[src/rtl/fifo_wr_arbiter_if.sv]
// Write-side bus shared by the arbiter, its producers and the FIFO write port.
// The master modport is the arbiter; the slave modport is the producers plus FIFO.
interface fifo_wr_arbiter_if #(
   parameter int DATA_WIDTH = 8,
   parameter int NUM_REQ    = 4
);
   logic [NUM_REQ-1:0]            req_valid;
   logic [NUM_REQ*DATA_WIDTH-1:0] req_data;
   logic [NUM_REQ-1:0]            req_ready;
   logic                          full;
   logic                          w_en;
   logic [DATA_WIDTH-1:0]         data_in;

   modport master (
      input  req_valid,
      input  req_data,
      input  full,
      output req_ready,
      output w_en,
      output data_in
   );

   modport slave (
      output req_valid,
      output req_data,
      output full,
      input  req_ready,
      input  w_en,
      input  data_in
   );
endinterface

[src/rtl/fifo_wr_arbiter.sv]
// Round-robin arbiter sharing one FIFO write port among NUM_REQ producers.
// Each grant costs one IDLE cycle and serves at most MAX_BURST words.
module fifo_wr_arbiter #(
   parameter int DATA_WIDTH = 8,
   parameter int NUM_REQ    = 4,
   parameter int MAX_BURST  = 4,
   parameter int CNT_WIDTH  = 16
) (
   input  logic                  wclk,
   input  logic                  wrst_n,
   fifo_wr_arbiter_if.master     bus,
   output logic [2:0]            grant_id,
   output logic                  busy,
   output logic [CNT_WIDTH-1:0]  xfer_count
);

   typedef enum logic {
      IDLE  = 1'b0,
      BURST = 1'b1
   } state_t;

   state_t                r_state;
   state_t                w_nextState;
   logic [2:0]            r_rrPtr;
   logic [2:0]            w_nextRrPtr;
   logic [2:0]            r_grantId;
   logic [2:0]            w_nextGrantId;
   logic [3:0]            r_burstCnt;
   logic [3:0]            w_nextBurstCnt;
   logic [CNT_WIDTH-1:0]  r_xferCount;
   logic [CNT_WIDTH-1:0]  w_nextXferCount;

   logic [7:0]            w_validPad;
   logic [7:0]            w_readyPad;
   logic [DATA_WIDTH-1:0] w_dataArr [8];
   logic [2:0]            w_pick;
   logic                  w_pickFound;
   logic                  w_inBurst;
   logic                  w_xfer;
   logic                  w_lastWord;

   // Requester vectors widened to 8 lanes so a 3-bit grant index is always in range
   always_comb begin
      w_validPad = '0;
      for (int i = 0; i < 8; i++) begin
         w_dataArr[i] = '0;
      end
      for (int i = 0; i < NUM_REQ; i++) begin
         w_validPad[i] = bus.req_valid[i];
         w_dataArr[i]  = bus.req_data[i*DATA_WIDTH +: DATA_WIDTH];
      end
   end

   // First valid requester at or after rr_ptr, wrapping modulo NUM_REQ
   always_comb begin
      w_pick      = '0;
      w_pickFound = 1'b0;
      for (int k = 0; k < NUM_REQ; k++) begin
         int idx;
         idx = int'(r_rrPtr) + k;
         if (idx >= NUM_REQ) begin
            idx = idx - NUM_REQ;
         end
         if (!w_pickFound && w_validPad[idx[2:0]]) begin
            w_pick      = idx[2:0];
            w_pickFound = 1'b1;
         end
      end
   end

   assign w_inBurst  = wrst_n && (r_state == BURST);
   assign w_xfer     = w_inBurst && w_validPad[r_grantId] && !bus.full;
   assign w_lastWord = (r_burstCnt == 4'(MAX_BURST - 1));

   always_comb begin
      w_readyPad = '0;
      if (w_xfer) begin
         w_readyPad[r_grantId] = 1'b1;
      end
   end

   assign bus.req_ready = w_readyPad[NUM_REQ-1:0];
   assign bus.w_en      = w_xfer;
   assign bus.data_in   = w_inBurst ? w_dataArr[r_grantId] : '0;
   assign busy          = w_inBurst;
   assign grant_id      = r_grantId;
   assign xfer_count    = r_xferCount;

   // Next-state logic; leaving BURST always advances the pointer past the grantee
   always_comb begin
      w_nextState     = r_state;
      w_nextRrPtr     = r_rrPtr;
      w_nextGrantId   = r_grantId;
      w_nextBurstCnt  = r_burstCnt;
      w_nextXferCount = r_xferCount;
      case (r_state)
         IDLE: begin
            if (w_pickFound) begin
               w_nextState    = BURST;
               w_nextGrantId  = w_pick;
               w_nextBurstCnt = '0;
            end
         end
         BURST: begin
            if (w_xfer) begin
               w_nextBurstCnt  = r_burstCnt + 4'd1;
               w_nextXferCount = r_xferCount + CNT_WIDTH'(1);
            end
            if ((w_xfer && w_lastWord) || !w_validPad[r_grantId]) begin
               w_nextState = IDLE;
               w_nextRrPtr = (r_grantId == 3'(NUM_REQ - 1)) ? 3'd0 : r_grantId + 3'd1;
            end
         end
         default: begin
            w_nextState = IDLE;
         end
      endcase
   end

   always_ff @(posedge wclk) begin
      if (!wrst_n) begin
         r_state     <= IDLE;
         r_rrPtr     <= '0;
         r_grantId   <= '0;
         r_burstCnt  <= '0;
         r_xferCount <= '0;
      end else begin
         r_state     <= w_nextState;
         r_rrPtr     <= w_nextRrPtr;
         r_grantId   <= w_nextGrantId;
         r_burstCnt  <= w_nextBurstCnt;
         r_xferCount <= w_nextXferCount;
      end
   end

   // Handshake invariants the FIFO relies on
   assert property (@(posedge wclk) $onehot0(bus.req_ready));
   assert property (@(posedge wclk) bus.w_en |-> !bus.full);
   assert property (@(posedge wclk) bus.w_en == |(bus.req_valid & bus.req_ready));
   assert property (@(posedge wclk) !wrst_n |-> !bus.w_en);

endmodule

[src/flat_wrapper.sv]
// flat-port wrapper written by rule: the top's interface ports become plain ports
module fifo_wr_arbiter_flat 
#(
   parameter int DATA_WIDTH = 8,
   parameter int NUM_REQ    = 4,
   parameter int MAX_BURST  = 4,
   parameter int CNT_WIDTH  = 16
)
  (wclk, wrst_n, grant_id, busy, xfer_count, bus_req_valid, bus_req_data, bus_full, bus_req_ready, bus_w_en, bus_data_in);
  fifo_wr_arbiter_if #(.DATA_WIDTH(DATA_WIDTH), .NUM_REQ(NUM_REQ)) bus_i ();
  input  logic wclk;
  input  logic wrst_n;
  output logic [2:0] grant_id;
  output logic busy;
  output logic [CNT_WIDTH-1:0] xfer_count;
  input wire logic [$bits(bus_i.req_valid)-1:0] bus_req_valid;
  input wire logic [$bits(bus_i.req_data)-1:0] bus_req_data;
  input wire logic [$bits(bus_i.full)-1:0] bus_full;
  output wire logic [$bits(bus_i.req_ready)-1:0] bus_req_ready;
  output wire logic [$bits(bus_i.w_en)-1:0] bus_w_en;
  output wire logic [$bits(bus_i.data_in)-1:0] bus_data_in;
  assign bus_i.req_valid = bus_req_valid;
  assign bus_i.req_data = bus_req_data;
  assign bus_i.full = bus_full;
  assign bus_req_ready = bus_i.req_ready;
  assign bus_w_en = bus_i.w_en;
  assign bus_data_in = bus_i.data_in;
  fifo_wr_arbiter #(.DATA_WIDTH(DATA_WIDTH), .NUM_REQ(NUM_REQ), .MAX_BURST(MAX_BURST), .CNT_WIDTH(CNT_WIDTH)) u_core (.wclk(wclk), .wrst_n(wrst_n), .bus(bus_i), .grant_id(grant_id), .busy(busy), .xfer_count(xfer_count));
endmodule
[config.mk]
export PLATFORM = asap7
export DESIGN_NAME = fifo_wr_arbiter_flat
export DESIGN_NICKNAME = d
export VERILOG_FILES = /design/src/rtl/fifo_wr_arbiter_if.sv /design/src/rtl/fifo_wr_arbiter.sv /design/src/flat_wrapper.sv
export SDC_FILE = /design/constraint.sdc
export NUM_CORES = 1
export LEC_CHECK = 0
export ABC_AREA = 1
export BUFFER_PORTS_ARGS = -buffer_cell BUFx3_ASAP7_75t_R
export CELL_PAD_IN_SITES_DETAIL_PLACEMENT = 1
export CELL_PAD_IN_SITES_GLOBAL_PLACEMENT = 1
export CORE_MARGIN = 1.5
export CORE_UTILIZATION = 41
export CORNER = TC
export CTS_BUF_LIST = BUFx4_ASAP7_75t_R BUFx8_ASAP7_75t_R
export DETAILED_ROUTE_END_ITERATION = 10
export HOLD_SLACK_MARGIN = 2.0
export PLACE_DENSITY_LB_ADDON = 0.1
export SLEW_MARGIN = 20
export SYNTH_ARGS = -nofsm -noshare
export SYNTH_HDL_FRONTEND = slang
export SYNTH_SLANG_ARGS = --single-unit
[constraint.sdc]
# times in ps, capacitances in fF
create_clock -name wclk -period 400 [get_ports wclk]
set_input_delay 60 -clock wclk [delete_from_list [all_inputs] [get_ports wclk]]
set_output_delay 60 -clock wclk [all_outputs]
set_load 1 [all_outputs]
==> run metrics, run 1 <==
CP cell instances=INVx2 -> NOR2x1 -> NAND2x1 -> OAI21x1 -> OA21x2 -> AND2x2 -> BUFx3; Worst R2R Setup Slack=between 50 and 60 ps; Post-Syn Nets=between 300 and 400; DR vias=roughly 2500; crit path kind=reg -> out; drt total wl=around 770 µm; port buffer count=70; CTS buffer count=3; # IOs=72; crit path time final=383 ps; Sink Count=26; hold path depth=2; post-synth top area share=~25%; final slew viol count=0; row count=31; Setup TNS=0 ps; Max Cap Violations=0; fin nets=383; share of post-route cells with drive strength above 1=37.3%; Seq/Total Area, Yosys=about 25%; die footprint=between 100 and 150 µm²; vias in the first global route=roughly 2500; CP max stage cell=DFFHQNx2; status=complete, no violations; worst hold path class=in -> reg; total setup buffers inserted after CTS=0; Die Span X=about 12 µm; Slew HR=about two thirds; Core ar.=between 70 and 80 µm²; wire length per cell=approximately 1.9 µm; Crit Reg-Reg Endpoint=u_core.xfer_count[9]; first-pass GRT wire length=1.23 mm; iteration-0 DRC count of the detailed router=40; IR drop worst, VDD=around 0.0022 V; flops & latches, synth=26; CTS clk-pin slew, worst paths=30 ps; Final Cycle Share=95.8%; worst-path maximum fanout=13; RSZ-0062 raised after global routing=no; Worst setup SP type=flop; post-synth top area cell=DFFHQNx1; Worst Tran Pin Value=~110 ps; clock skew=around 4.5 ps; Total GRT Usage=~6.9%; Final Total Pwr=327 µW; min-delay src=wrst_n; final routed DRC violation total=0; gpl congestion=0.520; # H-tree levels=1; Via-to-Cell Ratio=around 6.2; final setup vio count=0; CP required=~340 ps; post-DP HPWL=between 600 and 700 µm; Pwr per Cell Area=roughly 8500 nW/µm²; Clk Latency, worst-skew pair=~56 ps; Syn-to-layout area delta=24.6%; Final Hold Fails=0; Setup crit end kind=output pin; yosys warns=1; CTS tree=built; Worst Hold End=u_core.xfer_count[1]; Final ANT Viol Nets=0; Worst EP arrival=323 ps; DR WL M4=~50 µm; largest net degree at the start of global routing=19; Inserted Diodes=0; routed length on M3=354 µm; overflow left after global routing=0; Initial Util=approximately 43%; Peak Freq=about 2600 MHz; syn_area_per_cell=about 0.11 µm²; CTS Root Buffer Type=BUFx4; CP max stage delay=between 70 and 80 ps; synthesized area=30.9 µm²; Leakage=36.4 nW; Reg2Reg Depth=8; Distinct cells, synth=27; Fillers=580; Die Ht=between 10 and 15 µm; Bufs on Longest Clock Path=2; Cells after Synth=around 280; ranking of synthesized cells by area=DFFHQNx1 (25%), NAND2x1 (8.5%), NOR2x1 (8.5%); first drt pass iteration count=3; M2 WL=between 300 and 400 µm; RR Startpoint=u_core.grant_id[0]
==> critical path, delay by kind of cell (launching register included) <==
kind	cells	cell delay, ps
AOI/OAI and AO/OA	2	63
and+or+nand+nor	3	88
DFF	1	78
buffers and inverters	2	35
==> stage by stage <==
| step | hold slack (ps) | cell area [µm²] | util, % | cells | worst slack [ps] |
|---|---|---|---|---|---|
| after floorplan | 62.6 | 30.9 | - | 277 | 88.2 |
| after global placement | 64.2 | 38.2 | 52.8 | 401 | 63.2 |
| after detailed placement | 67.4 | 38.2 | 52.8 | 401 | 52.3 |
| after CTS | 36.7 | 38.5 | 53.3 | 405 | 14.2 |
| after global routing | 37.0 | 38.6 | 53.3 | 405 | 1.34 |
| final | 37.2 | 38.6 | 53.3 | 405 | 16.7 |
==> per-layer routing <==
metal  share of wire (%)  global-route usage (%)  vias to the layer above
M1                     -                       -                     1041
M2                    43                    15.6                     1331
M3                    46                    13.9                      108
M4                   6.5                    1.91                       30
M5                   4.2                    1.88                        0
M6                     0                       0                        0
M7                     0                       0                        -
==> kinds of logic after synthesis <==
group	after synthesis	share of synthesized area, %
simple gates	106	32.4
buf+inv	54	9.47
xor+xnor	7	3.63
compound gates	83	29.8
other cells	1	0.141
flops	26	24.5
==> sequential cells by signal, summed over array words and instances, names as in the netlist <==
signal / count
u_core.xfer_count: 16
u_core.r_burstCnt: 4
u_core.r_rrPtr: 3
u_core.grant_id: 2
u_core.r_state: 1
==> what timing repair did <==
item | 4_1_cts | 5_1_grt
endpoints found under the setup margin | 0 | 2
endpoints found under the hold margin | 0 | 0
gates resized for setup | 0 | 1
hold buffers | 0 | 0
==> placed cells by master, fill, tap and decap left out <==
master	synthesis	layout
AND5x1	1	1
INVx1	39	39
DFFHQNx2	0	1
NOR2x2	2	2
AND3x1	15	15
XOR2x2	6	6
AO21x1	14	14
DFFHQNx1	26	25
AND2x2	14	14
NAND2x2	1	1
OR4x1	2	2
XNOR2x2	1	1
NAND2x1	30	30
OAI22x1	1	1
TIELOx1	1	1
BUFx3	2	74
NOR3x1	2	2
INVx2	3	3
OAI21x1	14	14
NAND3x1	5	5
AO22x1	17	17
NOR2x1	30	30
INVx3	0	1
OR3x1	3	3
BUFx4	0	3
AOI21x1	15	15
AND4x1	1	1
OA21x2	22	22
==> cells in the mapped netlist (all sizes together) <==
cell	count
AND5	1
TIELO	1
NAND2	31
AND2	14
AND4	1
OAI21	14
NOR2	32
NAND3	5
XOR2	6
AND3	15
INV	42
OAI22	1
AOI21	15
BUF	12
AO21	14
NOR3	2
DFFHQN	26
OA21	22
OR4	2
OR3	3
XNOR2	1
AO22	17
==> how the worst max path moves through the flow <==
stage / slack [ps] / from / endpoint / cells past startpoint
global route: 1 / u_core.grant_id[0] / bus_req_ready[2] / 7
finish: 17 / u_core.grant_id[0] / bus_req_ready[3] / 7
CTS: 14 / u_core.grant_id[0] / bus_req_ready[3] / 7
floorplan: 88 / u_core.grant_id[0] / bus_req_ready[0] / 6
global placement: 63 / u_core.grant_id[0] / u_core.xfer_count[9] / 8
detailed placement: 52 / u_core.grant_id[0] / u_core.xfer_count[9] / 8
==> power breakdown <==
part	total (mW)	internal (mW)	switching (mW)
combinational	0.191	0.0796	0.112
sequential	0.0960	0.0873	0.00867
clock	0.0400	0.0148	0.0252
==> layout make-up <==
cell class / instances / area [µm²] / share of cell area (%)
Clock inverter: 1 / 0.0729 / 0.189
Tie cell: 1 / 0.0437 / 0.113
Timing Repair Buffer: 74 / 6.47 / 16.8
Inverter: 42 / 1.88 / 4.88
Multi-Input combinational cell: 196 / 20.4 / 52.9
Sequential cell: 26 / 7.60 / 19.7
Tap cell: 62 / 1.81 / 4.69
Clock buffer: 3 / 0.306 / 0.794
No activity file was read; power rests on OpenSTA's default activity.
==> inputs of run 2 (changes only) <==
CORE_ASPECT_RATIO = 1.75   (was not set)
CORE_UTILIZATION = 40   (was 41)
==> run metrics, run 2 (synthesis gave the netlist of run 1 again) <==
final setup vio count=0 (unchanged); CP cell instances=INVx2 -> NOR2x1 -> NAND2x1 -> OAI21x1 -> OA21x2 -> BUFx3 -> BUFx3 (was INVx2 -> NOR2x1 -> NAND2x1 -> OAI21x1 -> OA21x2 -> AND2x2 -> BUFx3); share of post-route cells with drive strength above 1=37.6% (was 37.3%); Setup crit end kind=output pin (unchanged); Initial Util=41.4% (was 42.8%); max FFs per register=16 (unchanged); first-pass GRT wire length=1.22 mm (was 1.23 mm); Bufs on Longest Clock Path=2 (unchanged); CTS Root Buffer Type=BUFx4 (unchanged); Worst Tran Pin Value=73.8 ps (was 112 ps); global-route track usage on M4=1.45% (was 1.91%); fin nets=387 (was 383); Inserted Diodes=0 (unchanged); M2 usage=12.1% (was 15.6%); first drt pass iteration count=3 (unchanged); Max Cap Violations=0 (unchanged); wire length per cell=1.79 µm (was 1.89 µm); GRT Max-Usage Layer=M3 (was M2); Final ANT Viol Nets=0 (unchanged); post-DP HPWL=658 µm (was 639 µm); Final Cycle Share=91.6% (was 95.8%); Pwr per Cell Area=8220 nW/µm² (was 8480 nW/µm²); worst-path maximum fanout=11 (was 13); design area=39.5 µm² (was 38.6 µm²); CP required=340 ps (about the same); Util after Layout=52.8% (was 53.3%); Peak Freq=2730 MHz (was 2610 MHz); M2 WL=268 µm (was 330 µm); Setup TNS=0 ps (unchanged); DR WL M4=42 µm (was 50 µm); Multi-input gate area=20.4 µm² (unchanged); CTS tree=built (unchanged); iteration-0 DRC count of the detailed router=26 (was 40); Finished Layout Cells=430 (was 405); Sink Count=26 (unchanged); Final Total Pwr=325 µW (was 327 µW); Die Ht=14.6 µm (was 11.7 µm); status=complete, no violations (unchanged); cts hold-fix bufs=0 (unchanged); Via-to-Cell Ratio=5.85 (was 6.20); Final Hold Fails=0 (unchanged); post-cts sizing count=0 (unchanged); largest net degree at the start of global routing=19 (unchanged); commonest non-fill, non-tap cell in the layout=BUFx3 (unchanged); DR vias=2515 (was 2510); Worst EP arrival=306 ps (was 323 ps); # IOs=72 (unchanged); crit path kind=reg -> out (unchanged); IR drop worst, VDD=0.00155 V (was 0.00222 V); most frequent cells in the layout=BUFx3 (78), INVx1 (39), NOR2x1 (30), NAND2x1 (30), DFFHQNx1 (26) (was BUFx3 (74), INVx1 (39), NOR2x1 (30), NAND2x1 (30), DFFHQNx1 (25)); Clk Latency, worst-skew pair=54 ps (was 56 ps); placed cell areas=39.0 µm² (was 38.2 µm²); row count=42 (was 31); hold slack=39.8 ps (was 37.2 ps); drt total wl=770 µm (was 767 µm); gpl congestion=0.531 (was 0.520); die footprint=141 µm² (was 137 µm²); most frequent CP cell=BUFx3; Worst R2R Setup Slack=60 ps (was 51 ps); routed length on M3=399 µm (was 354 µm); crit path from=u_core.grant_id[0] (unchanged); RR Startpoint=u_core.grant_id[0] (unchanged); worst hold path class=in -> reg (unchanged); CTS buffer count=3 (unchanged); Sequential Area=7.58 µm² (was 7.60 µm²); post-route setup slack=33.5 ps (was 16.7 ps); crit path time final=366 ps (was 383 ps); CTS clk-pin slew, worst paths=26 ps (was 30 ps); CP max stage cell=DFFHQNx1 (was DFFHQNx2); Slew HR=76.9% (was 65.1%); Fillers=607 (was 580); vias in the first global route=2607 (was 2513); pre-CTS setup slack=53.0 ps (was 52.3 ps); port buffer count=70 (unchanged); # H-tree levels=1 (unchanged); Total GRT Usage=6.74% (was 6.88%); min-delay src=wrst_n (unchanged); RSZ-0062 raised after global routing=no (unchanged); clock skew=2.73 ps (was 4.50 ps); cell count after placement=425 (was 401); Core ar.=74.7 µm² (was 72.3 µm²); Die Span X=9.65 µm (was 11.7 µm); overflow left after global routing=0 (unchanged); GR Util M3=15.4% (was 13.9%); final routed DRC violation total=0 (unchanged); Leakage=37.0 nW (was 36.4 nW); final slew viol count=0 (unchanged); CP max stage delay=76 ps (was 78 ps); Syn-to-layout area delta=27.6% (was 24.6%); Worst setup SP type=flop (unchanged)
==> run 2: cell count changes in the layout (fill, tap and decap cells not counted), sizes merged <==
cell	delta
BUF	+4
INV	-1
==> run 2: path summary, 6_finish.rpt <==
path              cells after the start                    to
hold reg to reg                       2  u_core.xfer_count[2]
setup / recovery                      7              bus_w_en
hold / removal                        2        u_core.r_state
setup reg to reg                     10  u_core.xfer_count[9]
==> run 2: repair_timing <==
action / CTS / global route
setup buffers: 2 / 0
setup endpoints to repair: 5 / 0
endpoints found under the hold margin: 0 / 0
==> run 2: worst max-delay path: cells and delay by family, from the launching register on <==
family	cells	cell delay (ps)
and+or+nand+nor	2	57
DFF	1	76
AOI/OAI and AO/OA	2	53
buffers and inverters	3	65
==> run 2: final cells by class <==
class | count | area share, %
clock buffer | 3 | 0.776
inverter | 42 | 4.77
multi-input combinational | 196 | 51.6
sequential | 26 | 19.2
tap | 84 | 6.21
tie | 1 | 0.111
timing repair buffer | 78 | 17.3
==> run 2: metal layers <==
| layer | share of wire (%) | vias to the layer above |
|---|---|---|
| M3 | 52 | 90 |
| M7 | 0 | - |
| M2 | 35 | 1334 |
| M5 | 7.7 | 0 |
| M1 | - | 1048 |
| M4 | 5.5 | 43 |
| M6 | 0 | 0 |
==> run 2: where the power goes <==
part / switching (mW) / internal, mW / total (mW)
logic: 0.111 / 0.0809 / 0.192
registers: 0.00910 / 0.0871 / 0.0962
clock network: 0.0221 / 0.0138 / 0.0359
total: 0.143 / 0.182 / 0.325
==> inputs of run 3 (changes only) <==
ABC_CLOCK_PERIOD_IN_PS = 400   (was not set)
CELL_PAD_IN_SITES_DETAIL_PLACEMENT = 2   (was 1)
CELL_PAD_IN_SITES_GLOBAL_PLACEMENT = 2   (was 1)
CORE_UTILIZATION = 32   (was 40)
==> run metrics, run 3 (synthesis gave the netlist of run 1 again) <==
Final Cycle Share=93.3% (was 91.6%); crit path time final=373 ps (was 366 ps); drt total wl=879 µm (was 770 µm); Reg2Reg Depth=10 (unchanged); Slew HR=76.2% (was 76.9%); Worst setup SP type=flop (unchanged); Die Span X=10.4 µm (was 9.65 µm); placed cell areas=39.4 µm² (was 39.0 µm²); IR drop worst, VDD=0.00148 V (was 0.00155 V); first-pass GRT wire length=1.36 mm (was 1.22 mm); CTS Root Buffer Type=BUFx4 (unchanged); CP max stage delay=78 ps (was 76 ps); Sw Share=44.6% (was 44.0%); Worst Hold End=u_core.r_state (unchanged); crit path from=u_core.grant_id[0] (unchanged); gpl congestion=0.512 (was 0.531); design area=40.3 µm² (was 39.5 µm²); Leakage=38.0 nW (was 37.0 nW); Reg power frac=28.9% (was 29.6%); final setup vio count=0 (unchanged); CTS buffer count=3 (unchanged); Via-to-Cell Ratio=5.81 (was 5.85); share of post-route cells with drive strength above 1=38.9% (was 37.6%); CP Depth=7 (unchanged); Clk Latency, worst-skew pair=56 ps (was 54 ps); routed length on M3=468 µm (was 399 µm); final slew viol count=0 (unchanged); Syn-to-layout area delta=30.2% (was 27.6%); wire length per cell=1.97 µm (was 1.79 µm); fin nets=392 (was 387); clock skew=3.09 ps (was 2.73 ps); CP max stage cell=DFFHQNx2 (was DFFHQNx1); port buffer count=70 (unchanged); overflow left after global routing=0 (unchanged); Top delay family on crit path=simple AND/OR/NAND/NOR gates (was flip-flops); Int Power=185 µW (was 182 µW); P_sw=149 µW (was 143 µW); Worst EP arrival=313 ps (was 306 ps); Sink Count=26 (unchanged); post-DP HPWL=747 µm (was 658 µm); max FFs per register=16 (unchanged); Setup TNS=0 ps (unchanged); M2 WL=296 µm (was 268 µm); clock network power share=12.1% (was 11.0%); CP required=340 ps (about the same); Setup crit end kind=output pin (unchanged); Total GRT Usage=6.39% (was 6.74%); Max Cap Violations=0 (unchanged); CP cell instances=INVx2 -> NOR2x1 -> NAND2x1 -> OAI21x1 -> OA21x2 -> AND2x2 -> BUFx3 (was INVx2 -> NOR2x1 -> NAND2x1 -> OAI21x1 -> OA21x2 -> BUFx3 -> BUFx3); Bufs on Longest Clock Path=2 (unchanged); Buf+Inv Stages, Crit Path=2 (was 3); largest net degree at the start of global routing=19 (unchanged); combinational share of power=59.0% (was 59.3%); CTS clk-pin slew, worst paths=29 ps (was 26 ps); cts hold-fix bufs=0 (unchanged); commonest non-fill, non-tap cell in the layout=BUFx3 (unchanged); DR vias=2590 (was 2515); CTS tree=built (unchanged); Crit Reg-Reg Endpoint=u_core.xfer_count[9] (unchanged); RSZ-0062 raised after global routing=no (unchanged); Initial Util=33.0% (was 41.4%); row count=47 (was 42); Core ar.=93.9 µm² (was 74.7 µm²); Worst Tran Pin Value=76.1 ps (was 73.8 ps); crit path kind=reg -> out (unchanged); Pwr per Cell Area=8270 nW/µm² (was 8220 nW/µm²); iteration-0 DRC count of the detailed router=26 (unchanged); worst-path maximum fanout=11 (unchanged); Final Hold Fails=0 (unchanged); Inserted Diodes=0 (unchanged); Final ANT Viol Nets=0 (unchanged); RR Startpoint=u_core.grant_id[0] (unchanged); most frequent cells in the layout=BUFx3 (83), INVx1 (39), NOR2x1 (30), NAND2x1 (30), DFFHQNx1 (25) (was BUFx3 (78), INVx1 (39), NOR2x1 (30), NAND2x1 (30), DFFHQNx1 (26)); hold path depth=3 (was 2); DR WL M4=50 µm (was 42 µm); # H-tree levels=1 (unchanged); first drt pass iteration count=2 (was 3); vias in the first global route=2631 (was 2607); min-delay src=wrst_n (unchanged); # IOs=72 (unchanged); final routed DRC violation total=0 (unchanged); die footprint=167 µm² (was 141 µm²); Worst R2R Setup Slack=66 ps (was 60 ps); status=complete, no violations (unchanged); Die Ht=16.0 µm (was 14.6 µm); worst hold path class=in -> reg (unchanged); Peak Freq=2680 MHz (was 2730 MHz)
[run 3: cell types whose count changed in the layout (fill, tap and decap cells not counted)]
cell	change
INVx3	+1
DFFHQNx2	+1
BUFx3	+5
DFFHQNx1	-1
[run 3: worst max-delay path by stage]
stage	slack, ps	to
after floorplan	88	bus_req_ready[0]
after global placement	63	u_core.xfer_count[11]
after detailed placement	54	u_core.xfer_count[12]
after CTS	2	bus_req_ready[2]
after global routing	13	bus_req_ready[2]
final	27	bus_req_ready[2]
[run 3: power groups by stage]
stage	sequential, mW	clock, mW	combinational [mW]
finish	0.0963	0.0404	0.197
global route	0.0971	0.0436	0.208
CTS	0.0963	0.0415	0.197
detailed placement	0.0998	0	0.196
global placement	0.0996	0	0.195
floorplan	0.0973	0	0.160
[run 3: through the flow]
step                      power [mW]  setup WS [ps]  instances  utilization, %  hold slack, ps
final                          0.333           26.9        446            42.9            53.6
after CTS                      0.335           2.00        440            42.3            52.1
after floorplan                0.257           88.2        277               -            62.6
after global placement         0.294           62.8        436            41.9            64.3
after detailed placement       0.296           54.0        436            41.9            65.3
after global routing           0.349           12.7        446            42.9            51.8
[run 3: final cells by class]
cell class,instances,area [µm²]
flip-flops and latches,26,7.60
fillers,678,53.6
clock inverters,1,0.0729
inverters,42,1.88
well taps,94,2.74
repair buffers,83,7.26
multi-input cells,196,20.4
clock buffers,3,0.306
tie cells,1,0.0437
[run 3: repair_timing]
item | CTS | global route
setup endpoints to repair | 0 | 4
setup buffers | 0 | 6
resized for setup | 0 | 1
[run 3: worst min-delay path: cells and delay by family]
kind / cells / cell delay, ps
AND/OR/NAND/NOR: 1 / 23
buffers and inverters: 2 / 44
[run 3: layer usage]
layer / global-route usage (%) / share of wire (%) / vias up
M3: 14.5 / 53 / 91
M6: 0 / 0 / 0
M2: 11.0 / 34 / 1390
M1: - / - / 1059
M7: 0 / 0 / -
M5: 3.46 / 7.2 / 0
M4: 1.75 / 5.7 / 50
